## config.mk

```make
export PLATFORM = ihp-sg13g2
export DESIGN_NAME = commit_trace_unit
export DESIGN_NICKNAME = d
export VERILOG_FILES = /design/src/rtl/commit_trace_unit.sv
export SDC_FILE = /design/constraint.sdc
export NUM_CORES = 1
export LEC_CHECK = 0
export ABC_AREA = 1
export BUFFER_PORTS_ARGS = -buffer_cell sg13g2_buf_4
export CORE_MARGIN = 30
export CORE_UTILIZATION = 59
export CTS_CLUSTER_DIAMETER = 30
export DETAILED_ROUTE_END_ITERATION = 7
export GPL_ROUTABILITY_DRIVEN = 0
export PLACE_DENSITY = 0.82
export REMOVE_ABC_BUFFERS = 1
export SLEW_MARGIN = 20
export SYNTH_ARGS = -nofsm -noshare
export SYNTH_HDL_FRONTEND = slang
export SYNTH_SLANG_ARGS = --single-unit
```

## constraint.sdc

```tcl
create_clock -name clk -period 3.95 [get_ports clk]
set_input_delay 0.1975 -clock clk [delete_from_list [all_inputs] [get_ports clk]]
set_output_delay 0.1975 -clock clk [all_outputs]
set_load 0.03 [all_outputs]
```

## src/rtl/commit_trace_unit.sv

```systemverilog
`default_nettype none
// +----------------------------------------------------------------------------+
// | Module      : commit_trace_unit                                            |
// | Description : Write-back observer. Captures register commits into a trace  |
// |               FIFO, keeps saturating performance counters and raises       |
// |               halted once a zero fetch has drained through the pipeline.   |
// | Config      : COMMIT_TRACE_PC_EN - store wb_pc with each trace entry       |
// | Revision    : 1.0 - initial release                                        |
// +----------------------------------------------------------------------------+
module commit_trace_unit #(
  parameter int DEPTH        = 16,
  parameter int DRAIN_CYCLES = 4,
  parameter int CNT_W        = 32
) (
  input  logic                       clk,
  input  logic                       reset,
  input  logic                       wb_reg_write_en,
  input  logic [4:0]                 wb_rd,
  input  logic [31:0]                wb_data,
  input  logic [31:0]                wb_pc,
  input  logic [31:0]                if_instr,
  input  logic                       stall,
  input  logic                       trace_ready,
  output logic                       trace_valid,
  output logic [4:0]                 trace_rd,
  output logic [31:0]                trace_data,
  output logic [31:0]                trace_pc,
  output logic [$clog2(DEPTH):0]     level,
  output logic [CNT_W-1:0]           cycle_count,
  output logic [CNT_W-1:0]           retire_count,
  output logic [CNT_W-1:0]           stall_count,
  output logic [CNT_W-1:0]           drop_count,
  output logic                       halted
);

  localparam int c_AW = $clog2(DEPTH);
  localparam int c_LW = c_AW + 1;
  localparam int c_DW = $clog2(DRAIN_CYCLES) + 1;
  localparam logic [c_LW-1:0] c_FULL       = c_LW'(DEPTH);
  localparam logic [c_DW-1:0] c_DRAIN_LOAD = c_DW'(DRAIN_CYCLES - 1);

`ifdef COMMIT_TRACE_PC_EN
  localparam int c_EW = 69;
`else
  localparam int c_EW = 37;
`endif

  typedef enum logic [1:0] {
    ST_RUN    = 2'd0,
    ST_DRAIN  = 2'd1,
    ST_HALTED = 2'd2
  } state_t;

  state_t            r_state;
  state_t            w_state_nxt;
  logic [c_DW-1:0]   r_drain_cnt;
  logic [c_DW-1:0]   w_drain_nxt;
  logic              r_started;

  logic [c_EW-1:0]   r_mem [DEPTH];
  logic [c_AW-1:0]   r_wr_ptr;
  logic [c_AW-1:0]   r_rd_ptr;
  logic [c_LW-1:0]   r_level;

  logic [CNT_W-1:0]  r_cycle_cnt;
  logic [CNT_W-1:0]  r_retire_cnt;
  logic [CNT_W-1:0]  r_stall_cnt;
  logic [CNT_W-1:0]  r_drop_cnt;

  logic              w_not_halted;
  logic              w_commit;
  logic              w_full;
  logic              w_valid;
  logic              w_pop;
  logic              w_push;
  logic              w_drop;
  logic [c_EW-1:0]   w_entry_in;
  logic [c_EW-1:0]   w_head;

  // Saturating increment: counters stick at all-ones instead of wrapping.
  function automatic logic [CNT_W-1:0] sat_inc(input logic [CNT_W-1:0] v);
    return (v == '1) ? v : v + 1'b1;
  endfunction

  assign w_not_halted = (r_state != ST_HALTED);
  assign w_commit     = wb_reg_write_en && (wb_rd != 5'd0) && w_not_halted;
  assign w_full       = (r_level == c_FULL);
  assign w_valid      = (r_level != '0);
  assign w_pop        = w_valid && trace_ready;
  // A pop in the same cycle frees the slot, so a full FIFO can still accept.
  assign w_push       = w_commit && (!w_full || w_pop);
  assign w_drop       = w_commit && w_full && !w_pop;
  assign w_head       = r_mem[r_rd_ptr];

`ifdef COMMIT_TRACE_PC_EN
  assign w_entry_in = {wb_pc, wb_rd, wb_data};
  assign trace_pc   = w_valid ? w_head[68:37] : 32'h0;
`else
  logic w_unused_pc;
  assign w_unused_pc = ^wb_pc;
  assign w_entry_in  = {wb_rd, wb_data};
  assign trace_pc    = 32'h0;
`endif

  // Head entry is presented combinationally; zeroed when the FIFO is empty.
  assign trace_valid  = w_valid;
  assign trace_rd     = w_valid ? w_head[36:32] : 5'd0;
  assign trace_data   = w_valid ? w_head[31:0]  : 32'h0;
  assign level        = r_level;
  assign cycle_count  = r_cycle_cnt;
  assign retire_count = r_retire_cnt;
  assign stall_count  = r_stall_cnt;
  assign drop_count   = r_drop_cnt;
  assign halted       = (r_state == ST_HALTED);

  // Trace storage: write-only on accepted commits, no reset needed.
  always_ff @(posedge clk) begin
    if (w_push) begin
      r_mem[r_wr_ptr] <= w_entry_in;
    end
  end

  // FIFO pointers and occupancy; pointers wrap at DEPTH naturally.
  always_ff @(posedge clk or posedge reset) begin
    if (reset) begin
      r_wr_ptr <= '0;
      r_rd_ptr <= '0;
      r_level  <= '0;
    end else begin
      if (w_push) r_wr_ptr <= r_wr_ptr + 1'b1;
      if (w_pop)  r_rd_ptr <= r_rd_ptr + 1'b1;
      if (w_push && !w_pop)      r_level <= r_level + 1'b1;
      else if (w_pop && !w_push) r_level <= r_level - 1'b1;
    end
  end

  // Performance counters; cycle and stall counts freeze once halted.
  always_ff @(posedge clk or posedge reset) begin
    if (reset) begin
      r_cycle_cnt  <= '0;
      r_retire_cnt <= '0;
      r_stall_cnt  <= '0;
      r_drop_cnt   <= '0;
    end else begin
      if (w_not_halted)          r_cycle_cnt  <= sat_inc(r_cycle_cnt);
      if (w_commit)              r_retire_cnt <= sat_inc(r_retire_cnt);
      if (stall && w_not_halted) r_stall_cnt  <= sat_inc(r_stall_cnt);
      if (w_drop)                r_drop_cnt   <= sat_inc(r_drop_cnt);
    end
  end

  // State register plus a flag that masks the first, not-yet-valid fetch.
  always_ff @(posedge clk or posedge reset) begin
    if (reset) begin
      r_state     <= ST_RUN;
      r_drain_cnt <= '0;
      r_started   <= 1'b0;
    end else begin
      r_state     <= w_state_nxt;
      r_drain_cnt <= w_drain_nxt;
      r_started   <= 1'b1;
    end
  end

  // Next-state: a zero fetch starts a fixed drain, after which we halt for good.
  always_comb begin
    w_state_nxt = r_state;
    w_drain_nxt = r_drain_cnt;
    case (r_state)
      ST_RUN: begin
        if (r_started && (if_instr == 32'h0)) begin
          w_state_nxt = ST_DRAIN;
          w_drain_nxt = c_DRAIN_LOAD;
        end
      end
      ST_DRAIN: begin
        if (r_drain_cnt == '0) w_state_nxt = ST_HALTED;
        else                   w_drain_nxt = r_drain_cnt - 1'b1;
      end
      ST_HALTED: w_state_nxt = ST_HALTED;
      default:   w_state_nxt = ST_RUN;
    endcase
  end

endmodule
`default_nettype wire

```

## Word-level counts from Yosys, hierarchy flattened

Memories as Yosys holds them, arrays and structs flattened.
Index checks and enable logic that the tools add are counted.

- Word-level logic and storage cells: 74
- Bits in writable memories: 592
- Latch bits: 0
- Flip-flop bits (word level): 147
- Bits of input ports: 106
- Bits in read-only memories: 0
- Output and inout bits: 204
- Memories kept: 1

Memory list:

| name | words | bits a word | read ports | clocked after memory_dff | wr ports | line | source |
|---|---|---|---|---|---|---|---|
| r_mem | 16 | 37 | 1 | 0 | 1 | 60 | `logic [c_EW-1:0] r_mem [DEPTH];` |

- Shift-type cells: 0
- Reductions and logical operators: 27
- Order comparisons: 0
- Add/subtract/negate cells: 9
- Div/mod/pow operators: 0
- Equal/unequal tests: 11
- Bitwise gates (word level): 4
- Multiply operators: 0
- Multiplexer cells: 12

Operators by type and width:

| kind | number |
|---|---|
| $add 32x1->32 const B | 4 |
| $eq 32x32->1 const B | 4 |
| $logic_not 32->1 | 1 |
| $mux 32 | 1 |
| $mux 5 | 3 |
| $logic_and 1x1->1 | 10 |
| $reduce_and 2->1 | 5 |
| $reduce_bool 5->1 | 2 |
| $add 4x1->4 const B | 2 |
| $ne 2x2->1 const B | 4 |
| $mux 3 | 2 |
| $pmux 2 s3 | 1 |
| $pmux 3 s2 | 1 |
| $add 5x1->5 const B | 1 |
| $eq 5x5->1 const B | 1 |
| $sub 5x1->5 const B | 1 |
| $mux 2 | 2 |
| $not 1->1 | 4 |
| $reduce_bool 2->1 | 2 |
| $logic_not 1->1 | 3 |
| $logic_not 3->1 | 1 |
| $reduce_and 3->1 | 1 |
| $sub 3x1->3 const B | 1 |
| $eq 2x1->1 const B | 1 |
| other kinds (4) | 5 |

## Logic depth before layout (Yosys ltp)

Gate-level depths: netlist of run 1.

- Depth in word-level cells: 8
- Gate-level depth with buffers: 24
- Depth with buffers taken out: 21

## Worst setup path after synthesis of run 1

OpenSTA, ideal clock, no wires.

- Path kind: register -> register
- Start: register r_stall_cnt[0] (netlist: stall_count[0])
- End: register r_stall_cnt[6] (netlist: stall_count[6])
- Path slack: 1.427 ns
- Arrival: 2.402 ns
- Buffers on the path: 7
- Clock period less this slack: 2.523 ns
- Cell stages (with the launch flop): 21
- Cell sequence: dfrbpq_1 buf_8 nand3_1 nor3_2 nand4_1 buf_4 nor3_2 nand4_1 nor3_2 nand4_1 buf_4 nor3_2 nand4_1 buf_4 nor3_2 nand4_1 buf_4 buf_8 buf_8 nand3_1 nand2_1

- Longest elaborated chain between the ends: 3
- Elaborated cells between the ends (all ways): 4
- Classes of those cells: add/sub: 1; eq/ne: 1; bitwise: 1; reduce/logical: 1

RTL lines:

| item | line | source |
|---|---|---|
| start, declared | 67 | `logic [CNT_W-1:0] r_stall_cnt;` |
| start signal, assigned | 147 | `if (stall && w_not_halted) r_stall_cnt <= sat_inc(r_stall_cnt);` |
| parallel branches: the longest is 3 deep, another holds $add 32x1->32 | -- |  |

Several ways; the timed one is not identified.
A chain may end at the register's enable or synchronous reset.

## Worst setup path in the final report of run 1

- Start: register r_drop_cnt[0] (netlist: drop_count[0])
- End: register r_drop_cnt[23] (netlist: drop_count[23])

- Longest elaborated chain between the ends: 3
- Elaborated cells between the ends (all ways): 4
- Classes of those cells: add/sub: 1; eq/ne: 1; bitwise: 1; reduce/logical: 1

RTL lines:

| item | line | source |
|---|---|---|
| start, declared | 68 | `logic [CNT_W-1:0] r_drop_cnt;` |
| start signal, assigned | 148 | `if (w_drop) r_drop_cnt <= sat_inc(r_drop_cnt);` |
| parallel branches: the longest is 3 deep, another holds $add 32x1->32 | -- |  |

Several ways; the timed one is not identified.

==> impl_metrics.py, run 1 <==
metrics = {
    "worst_setup_path": {
        "worst_ep_arrival_time_ns": 3.71,
        "path_max_fanout": 8,
        "ff2ff_setup_slack_ns": 0.51,
        "reg2reg_to": "drop_count[23]",
        "start_kind": "flip-flop",
        "crit_end": "drop_count[23]",
        "critical_path.startpoint": "drop_count[0]",
        "endpoint_kind": "flip-flop",
        "cp.required_ns": 4.22,
        "r2r_cells": 23,
        "reg2reg_from": "drop_count[0]",
        "worstSetupPathType": "flip-flop to flip-flop",
    },
    "yosys": {
        "syn_avg_cell_area_um2": 16.02,
        "synth_common_cells": "838 x nand2_1, 739 x dfrbpq_1, 649 x o21ai_1",
        "synth_comb_area_leader": "simple AND/OR/NAND/NOR gates",
        "yosysTopAreaCellShare": 0.5634,
        "syn_area_um2": 64260,
        "ys_seq_area_frac": 0.5634,
        "ys_types": 33,
        "synth-seq-cells": 739,
        "synth_top_area_cell": "dfrbpq_1",
        "yosys-top-cells-area": "dfrbpq_1 56%, nand2_1 9.5%, o21ai_1 9.2%",
        "synth_ff_type": "dfrbpq_1",
        "yosys.area_share.simple": 0.2272,
        "ys_warn_count": 1,
        "synth-compound-area-share": 0.1244,
        "yosysMostFrequentCell": "nand2_1",
        "syn_inst": 4010,
        "synth-xor-area-share": 0.02259,
        "muxShareOfSynthArea": 0.0002824,
    },
    "sta": {
        "finalHoldViolations": 0,
        "finClkSkew_ns": 0.01851,
        "fmax_mhz": 290.9,
        "fin_crit_sh": 0.8702,
        "rsz0062_at_grt": "no",
        "tightest_slew_ns": 0.5504,
        "drv_fanout": 1,
        "slew_violations": 0,
        "fin_crit_ns": 3.437,
        "final-setup-viol-count": 0,
        "setup_tns_ns": 0,
        "setup_slack_ns": 0.5128,
        "max-slew-margin-rel": 0.7805,
    },
    "clock_tree": {
        "cts_buffers": 234,
        "cts_buffer_depth": 4,
        "cts_setup_buffers": 0,
        "clkSinkCount": 739,
        "cts_root_buf": "buf_16",
        "h-tree-depth": 5,
        "clock_latency_ns": 0.42,
        "cts_tree": "done",
        "clk_pin_slew_ns": 0.02,
        "ctsResizeCount": 0,
    },
    "detailed_routing": {
        "drc": 0,
        "first_pass_iters": 5,
        "post_drt_via_cell_ratio": 6.129,
        "drtIter0Drc": 2565,
        "routed_wl_mm": 154.7,
        "postRouteAntennaNets": 0,
        "wire_per_inst_um": 28.78,
        "via_count": 32945,
    },
    "finish": {
        "final_nets": 5334,
        "synthToLayoutAreaGrowth_pct": 33.34,
        "final_area_um2": 85680,
        "finalNonFillerCells": 5375,
        "drive_above_1_share": 0.1181,
        "diodes": 0,
        "fill_cells": 3851,
        "final_util": 0.7901,
    },
    "placement": {
        "io_buffers": 245,
        "placed_area_um2": 72630,
        "dp_hpwl_mm": 102.5,
        "pre_cts_ws_ns": 0.7151,
        "dp.cells": 4968,
    },
    "grt": {
        "grt_pass1_vias": 31847,
        "grt-ovfl-total": 0,
        "antenna_found_initial": 0,
        "grt.total_usage": 0.1283,
        "grt_max_degree": 17,
        "grt_first_pass_wirelength_mm": 234.8,
    },
    "worst_hold_path": {
        "whs_path_depth": 3,
        "holdCritPathClass": "input pin to flip-flop",
    },
    "pwr": {
        "power_density_nw_per_um2": 359.1,
        "leakage_uw": 2.222,
        "ir_drop_mv": 9.113,
    },
    "die": {
        "io_pins": 310,
        "die_w_um": 390.0,
        "row_count": 87,
        "design.die.area_um2": 152100,
        "initial_core_util": 0.5925,
        "core_um2": 108400,
        "die_h_um": 390.0,
        "nWellTaps": 0,
    },
    "run_status": {
        "violations": "max-fanout violations",
        "status": "finished with violations",
    },
    "flow_run": {
        "drv_cap": 0,
    },
}
per-layer routing:
metal	vias to the layer above	global-route usage	wire length [µm]
Metal5	-	0	127
Metal4	24	0.009309	12370
Metal3	1772	0.1854	62730
Metal2	15294	0.3343	79490
Metal1	15855	-	-
per-stage QoR:
step | power, µW | hold slack [ns]
finish | 30770 | 0.06272
global route | 31660 | 0.01691
CTS | 30660 | 0.001341
detailed placement | 17240 | 0.2637
global placement | 17090 | 0.2617
floorplan | 15460 | 0.2490
sequential cells by signal, summed over array words and instances (netlist names), 4 cells and up:
register      flops
retire_count     32
level             5
drop_count       32
cycle_count      32
stall_count      32
r_rd_ptr          4
r_mem           592
r_wr_ptr          4
cell usage in the layout, fill, tap and decap left out, types with 43 or more instances in the layout:
cell | Yosys | layout
buf_1 | 360 | 467
tiehi | 1 | 593
nand2b_1 | 297 | 297
nor2_1 | 86 | 86
inv_1 | 135 | 171
inv_2 | 2 | 43
a22oi_1 | 54 | 54
buf_16 | 0 | 243
nand3_1 | 449 | 449
nand2_1 | 838 | 838
xnor2_1 | 74 | 74
buf_4 | 6 | 247
dfrbpq_1 | 739 | 739
a21oi_1 | 160 | 160
o21ai_1 | 649 | 649
worst min-delay path by stage:
| stage | startpoint | to | slack (ns) |
|---|---|---|---|
| floorplan | r_drain_cnt[2] | r_drain_cnt[2] | 0.25 |
| global placement | r_drain_cnt[2] | r_drain_cnt[2] | 0.26 |
| detailed placement | r_drain_cnt[2] | r_drain_cnt[2] | 0.26 |
| CTS | wb_data[2] | r_mem[10][2] | 0.001 |
| global route | wb_rd[0] | r_mem[15][32] | 0.02 |
| finish | wb_rd[0] | r_mem[12][32] | 0.06 |
logic make-up after synthesis:
logic type,count (synthesis)
and+or+nand+nor,1772
muxes,1
AOI/OAI and AO/OA,868
other,2
xor gates and xnor gates,100
DFF,739
buffers and inverters,528
report_power, final:
part	switching, µW	internal [µW]
Sequential	448	11700
Clock	3550	9720
Combinational	3530	1870
Total	7520	23200
final cells by class:
type	count	area, µm²	area share
sequential	739	36200	0.4225
tie	625	4536	0.05294
timing repair buffer	750	7475	0.08725
multi-input combinational	2741	24060	0.2808
clock buffer	279	11870	0.1386
inverter	137	749.3	0.008746
clock inverter	104	787.5	0.009190
worst max-delay path, cell delays in order, from the launching register on:
cell      delay [ns]
dfrbpq_1        0.22
nand3_1         0.13
nor2_1          0.13
nand2_2         0.09
nor2_2          0.09
nand2_2         0.08
nor2b_2         0.08
nand2_2         0.08
nor2b_1         0.13
nand2_2         0.09
nor2_2          0.10
nand2_2         0.08
nor3_2          0.14
nand3_1         0.20
nor3_2          0.14
nand4_1         0.20
nor3_2          0.19
nand3_1         0.28
nand2_2         0.17
buf_1           0.16
buf_1           0.19
buf_1           0.19
nand2_1         0.08
o21ai_1         0.05
repair_timing:
action	4_1_cts	5_1_grt
hold buffers	21	3
hold endpoints to repair	36	9
setup endpoints to repair	0	0
Power figures use the tool's default switching activity.
==> run 2, diff against run 1 <==
- CORE_UTILIZATION: 59 -> 54
- PLACE_DENSITY: 0.82 -> 0.79
- clock period: 3.95 -> 3.1 ns (I/O delays scaled with it)
==> run 2 against run 1 <==
Highest routed layer unchanged. The flow still finishes with violations (max-fanout violations). Register-to-register slack got worse by 0.39 ns. First-iteration DRC count fell by 19%. Count of clock-buffer cells in the layout rose by 16. Combinational power rose by 26%. Sequential cell count did not move. Via count fell by 3.9%. Critical path depth fell by 4. Maximum frequency rose by 16%. Sequential power rose by 27%.
==> impl_metrics.py, run 2 (synthesized netlist as in run 1, its figures left out) <==
metrics = {
    "run_status": {
        "status": "finished with violations",
        "violations": "max-fanout violations",
    },
    "finish": {
        "diodes": 0,
        "largest-register": "r_mem",
        "synthToLayoutAreaGrowth_pct": 35.34,
        "drive_above_1_share": 0.1237,
        "layout_common_cells": "837 x nand2_1, 739 x dfrbpq_1, 649 x o21ai_1",
        "largest_reg_flops": 592,
        "final_common_cell": "nand2_1",
        "finalNonFillerCells": 5449,
        "final_nets": 5404,
    },
    "die": {
        "die_h_um": 405.0,
        "die_w_um": 405.0,
        "row_count": 91,
        "io_pins": 310,
        "nWellTaps": 0,
        "design.die.area_um2": 164000,
        "core_um2": 118500,
        "initial_core_util": 0.5420,
    },
    "worst_setup_path": {
        "reg2reg_from": "cycle_count[0]",
        "start_kind": "flip-flop",
        "crit_path_top_delay_cell": "nand4_1",
        "slowest_delay_ns": 0.24,
        "r2r_cells": 19,
        "crit_path_cell_trace": "nand2_1 > nor2b_1 > nand2_1 > nor2_2 > nand4_1 > nor4_2 > nand3_1 > nor3_2 > nand3_1 > nor3_2 > nand4_1 > nor3_2 > nand4_1 > nand2_2 > buf_8 > buf_8 > buf_1 > buf_1 > o21ai_1",
        "ff2ff_setup_slack_ns": 0.13,
        "cp.required_ns": 3.39,
        "reg2reg_to": "cycle_count[13]",
        "path_max_fanout": 8,
        "crit_buf_inv": 4,
        "crit_family": "simple AND/OR/NAND/NOR gates",
        "worstSetupPathType": "flip-flop to flip-flop",
        "endpoint_kind": "flip-flop",
        "worst_ep_arrival_time_ns": 3.27,
    },
    "detailed_routing": {
        "routed_wl_mm": 146.9,
        "drtIter0Drc": 2085,
        "postRouteAntennaNets": 0,
        "first_pass_iters": 5,
        "wire_per_inst_um": 26.95,
        "drc": 0,
        "via_count": 31662,
        "post_drt_via_cell_ratio": 5.811,
    },
    "clock_tree": {
        "h-tree-depth": 5,
        "clkSinkCount": 739,
        "cts_buffers": 245,
        "clock_latency_ns": 0.42,
        "cts_tree": "done",
        "cts_root_buf": "buf_16",
        "cts_buffer_depth": 4,
        "clk_pin_slew_ns": 0.02,
    },
    "sta": {
        "tightest_slew_ns": 0.6980,
        "fin_crit_sh": 0.9589,
        "fin_crit_ns": 2.973,
        "slew_violations": 0,
        "fmax_mhz": 336.4,
        "final-setup-viol-count": 0,
        "finClkSkew_ns": 0.01427,
        "max-slew-margin-rel": 0.7216,
        "finalHoldViolations": 0,
        "drv_fanout": 1,
    },
    "worst_hold_path": {
        "whs_path_depth": 3,
        "holdCritPathClass": "input pin to flip-flop",
        "whs_endpoint": "r_mem[4][25]",
        "hp-start": "wb_data[25]",
    },
    "grt": {
        "grt_max_degree": 17,
        "grt_first_pass_wirelength_mm": 222.6,
        "grt-ovfl-total": 0,
        "antenna_found_initial": 0,
        "grt.total_usage": 0.1128,
        "grt_pass1_vias": 31110,
    },
    "placement": {
        "dp.cells": 4999,
        "dp_hpwl_mm": 101.5,
        "io_buffers": 245,
    },
    "pwr": {
        "ir_drop_mv": 39.35,
        "leakage_uw": 2.753,
        "finalPower_uw": 39760,
        "power_density_nw_per_um2": 457.2,
    },
    "flow_run": {
        "drv_cap": 0,
    },
}
-- run 2: changes by cell type in the layout (fill, tap and decap cells not counted), sizes merged --
cell / before / now
inv: 241 / 240
dlygate4sd3: 24 / 37
buf: 1005 / 1067
-- run 2: through the flow --
| stage | area, µm² | util | setup TNS, ns | worst slack [ns] | hold slack (ns) |
|---|---|---|---|---|---|
| after detailed placement | 72980 | 0.6156 | 0 | 0.1552 | 0.2657 |
| after floorplan | 65550 | - | -96.61 | -2.336 | 0.2490 |
| final | 86960 | 0.7336 | 0 | 0.1274 | 0.07271 |
| after global placement | 72970 | 0.6155 | 0 | 0.3076 | 0.2591 |
| after CTS | 86830 | 0.7324 | 0 | 0.05856 | 0.01130 |
| after global routing | 86960 | 0.7336 | -0.2317 | -0.06660 | 0.001037 |
-- run 2: cell type report --
type                    instances  area [µm²]
fillers                      4855       31590
tie cells                     625        4536
clock inverters               103       727.6
multi-input cells            2741       24070
inverters                     137       749.3
repair buffers                809        8145
clock buffers                 295       12530
flip-flops and latches        739       36200
-- run 2: how the worst max path moves through the flow --
stage                               from              end  slack (ns)  cells after the start
after global routing      cycle_count[0]   cycle_count[8]       -0.07                     19
after global placement    stall_count[0]  stall_count[10]        0.31                     15
final                     cycle_count[0]  cycle_count[13]        0.13                     19
after floorplan              r_rd_ptr[1]      trace_rd[1]       -2.34                      6
after detailed placement  cycle_count[0]   cycle_count[8]        0.16                     19
after CTS                 cycle_count[0]   cycle_count[8]        0.06                     19
-- run 2: routing by layer --
layer / GRT usage / share of wire / wire length, µm / vias to the layer above
Metal5: 0 / 0.0013 / 198 / -
Metal4: 0.006360 / 0.056 / 8210 / 22
Metal1: - / - / - / 15985
Metal3: 0.1674 / 0.41 / 59910 / 1111
Metal2: 0.2900 / 0.53 / 78550 / 14544
-- run 2: tightest hold or removal path: stages --
cell,delay [ns]
buf_4,0.06
inv_1,0.13
o21ai_1,0.10
-- run 2: repair_timing --
action                                 CTS  global route
hold buffers                            36             1
setup buffers                            0            15
setup endpoints to repair                0            53
resized for setup                        0             2
endpoints found under the hold margin   86             1
-- run 2: report_power, final --
| group | internal, µW | total (µW) | switching, µW |
|---|---|---|---|
| registers | 14900 | 15400 | 538 |
| logic | 2470 | 6800 | 4330 |
| clock network | 13000 | 17600 | 4530 |
| total | 30400 | 39800 | 9410 |
==> run 3, diff against run 2 <==
- CORE_UTILIZATION: 54 -> 45
- HOLD_SLACK_MARGIN: default -> 0.12
- PLACE_DENSITY: 0.79 -> 0.67
==> run 3 against run 2 <==
The flow still finishes with violations (max-fanout violations). Sequential cell count did not move. Hold slack better by 0.14 ns. Via count decreased by 3.7%. Largest power group unchanged. Cell count increased by 0.86%. Maximum frequency grew 4.5%. Sequential power is essentially flat. Highest routed layer unchanged. Global-route usage is 1.8 points lower. Final area grew 1.2%. Clock power grew 5%. Power rose by 2.0%.
==> impl_metrics.py, run 3 (synthesized netlist as in run 1, its figures left out) <==
metrics = {
    "finish": {
        "largest-register": "r_mem",
        "final_nets": 5435,
        "finalNonFillerCells": 5496,
        "synthToLayoutAreaGrowth_pct": 36.90,
        "diodes": 0,
        "final_common_cell": "nand2_1",
        "drive_above_1_share": 0.1274,
        "layout_common_cells": "837 x nand2_1, 739 x dfrbpq_1, 649 x o21ai_1",
        "largest_reg_flops": 592,
    },
    "worst_setup_path": {
        "endpoint_kind": "flip-flop",
        "r2r_cells": 17,
        "cp.required_ns": 3.39,
        "worstSetupPathType": "flip-flop to flip-flop",
        "start_kind": "flip-flop",
        "worst_ep_arrival_time_ns": 3.14,
        "path_max_fanout": 8,
    },
    "grt": {
        "antenna_found_initial": 0,
        "grt.total_usage": 0.09503,
        "grt_pass1_vias": 30813,
        "grt_max_degree": 17,
        "grt_first_pass_wirelength_mm": 217.4,
        "grt-ovfl-total": 0,
    },
    "detailed_routing": {
        "metal4_length_mm": 3.820,
        "drt-metal2-wl_mm": 74.65,
        "wire_per_inst_um": 26.22,
        "via_count": 30484,
        "first_pass_iters": 4,
        "postRouteAntennaNets": 0,
        "metal3_length_mm": 65.60,
        "post_drt_via_cell_ratio": 5.547,
        "routed_wl_mm": 144.1,
        "drc": 0,
        "drtIter0Drc": 1364,
    },
    "pwr": {
        "leakage_uw": 4.037,
        "seqPwrFrac": 0.379,
        "intPower_uw": 31110,
        "ir_drop_mv": 29.42,
        "power_density_nw_per_um2": 460.8,
        "power_frac_comb": 0.164,
        "p_clk_frac": 0.457,
        "p_switching_uw": 9427,
        "p_sw_frac": 0.2326,
    },
    "die": {
        "core_um2": 141200,
        "nWellTaps": 0,
        "die_h_um": 437.9,
        "io_pins": 310,
        "row_count": 99,
        "initial_core_util": 0.4551,
        "design.die.area_um2": 191700,
        "die_w_um": 437.9,
    },
    "placement": {
        "dp_hpwl_mm": 105.8,
        "dp.cells": 4999,
        "pre_cts_ws_ns": 0.1888,
        "io_buffers": 245,
    },
    "sta": {
        "finClkSkew_ns": 0.01195,
        "slew_violations": 0,
        "setup_slack_ns": 0.2560,
        "max-slew-margin-rel": 0.7807,
        "fin_crit_ns": 2.844,
        "tightest_slew_ns": 0.5498,
        "drv_fanout": 1,
        "final-setup-viol-count": 0,
        "fin_crit_sh": 0.9174,
        "fmax_mhz": 351.6,
        "finalHoldViolations": 0,
    },
    "clock_tree": {
        "cts_tree": "done",
        "cts_root_buf": "buf_16",
        "clkSinkCount": 739,
        "cts_buffers": 269,
        "clock_latency_ns": 0.42,
        "h-tree-depth": 5,
        "clk_pin_slew_ns": 0.02,
        "cts_buffer_depth": 4,
    },
    "run_status": {
        "violations": "max-fanout violations",
        "status": "finished with violations",
    },
    "worst_hold_path": {
        "holdCritPathClass": "input pin to flip-flop",
        "whs_path_depth": 5,
    },
    "flow_run": {
        "drv_cap": 0,
    },
}
-- run 3: cell types whose count changed in the layout (fill, tap and decap cells not counted) --
cell,change
inv_1,+20
buf_16,+18
buf_4,+9
inv_2,+9
buf_1,-6
dlygate4sd3_1,+6
buf_8,-5
inv_4,-5
buf_2,+1
nor3_1,+1
nor3_2,-1
-- run 3: critical path, cell delays in order, from the launching register on --
cell and delay (ns):
dfrbpq_1 0.24, nand3_1 0.17, nor3_2 0.14, nand4_1 0.21, nor3_2 0.18, nand4_1 0.16, buf_2 0.12, nor3_2 0.11
nand4_1 0.17, nor3_2 0.16, nand4_1 0.23, nor3_2 0.17, nand4_1 0.21, nand2_2 0.10, buf_8 0.10, buf_1 0.14
nand2_1 0.07, nand2_1 0.04
-- run 3: final cells by class --
| class | count | area [µm²] |
|---|---|---|
| Timing Repair Buffer | 816 | 8268 |
| Clock inverter | 127 | 847.3 |
| Inverter | 137 | 749.3 |
| Clock buffer | 311 | 13300 |
| Sequential cell | 739 | 36200 |
| Multi-Input combinational cell | 2741 | 24060 |
| Tie cell | 625 | 4536 |
| Fill cell | 7000 | 53220 |
-- run 3: layer usage --
metal,GRT usage,vias up,part of all wire
Metal5,0,-,0.00027
Metal4,0.001110,2,0.027
Metal3,0.1583,592,0.46
Metal2,0.2270,13813,0.52
Metal1,-,16077,-
-- run 3: worst paths after layout --
check | startpoint | to | slack, ns
hold reg to reg | r_drain_cnt[2] | r_drain_cnt[2] | 0.28
max in group asynchronous | reset | drop_count[7] | 1.76
min in group asynchronous | reset | stall_count[4] | 0.56
setup reg to reg | stall_count[0] | stall_count[7] | 0.26
hold / removal | if_instr[16] | r_drain_cnt[2] | 0.21
setup / recovery | stall_count[0] | stall_count[7] | 0.26
-- run 3: power groups by stage --
stage                     registers (µW)  clock network (µW)  logic [µW]
after floorplan                    15500                   0        4170
after global placement             15400                   0        6500
after detailed placement           15400                   0        6580
after CTS                          15400               18600        6680
after global routing               15500               19100        7410
final                              15400               18500        6650
-- run 3: per-stage QoR --
step	setup TNS (ns)	instance area [µm²]	util	hold slack, ns	power [µW]
global route	-0.1895	87970	0.6231	0.1784	41940
floorplan	-96.61	65550	-	0.2490	19700
detailed placement	0	72990	0.5170	0.2633	22020
finish	0	87970	0.6231	0.2081	40540
global placement	0	72990	0.5170	0.2588	21910
CTS	0	87840	0.6222	0.1398	40640
-- run 3: timing repair --
| action | in CTS | in global routing |
|---|---|---|
| hold buffers | 43 | 0 |
| endpoints found under the setup margin | 0 | 77 |
| resized for setup | 0 | 1 |
| setup buffers | 0 | 16 |
| hold endpoints to repair | 223 | 0 |
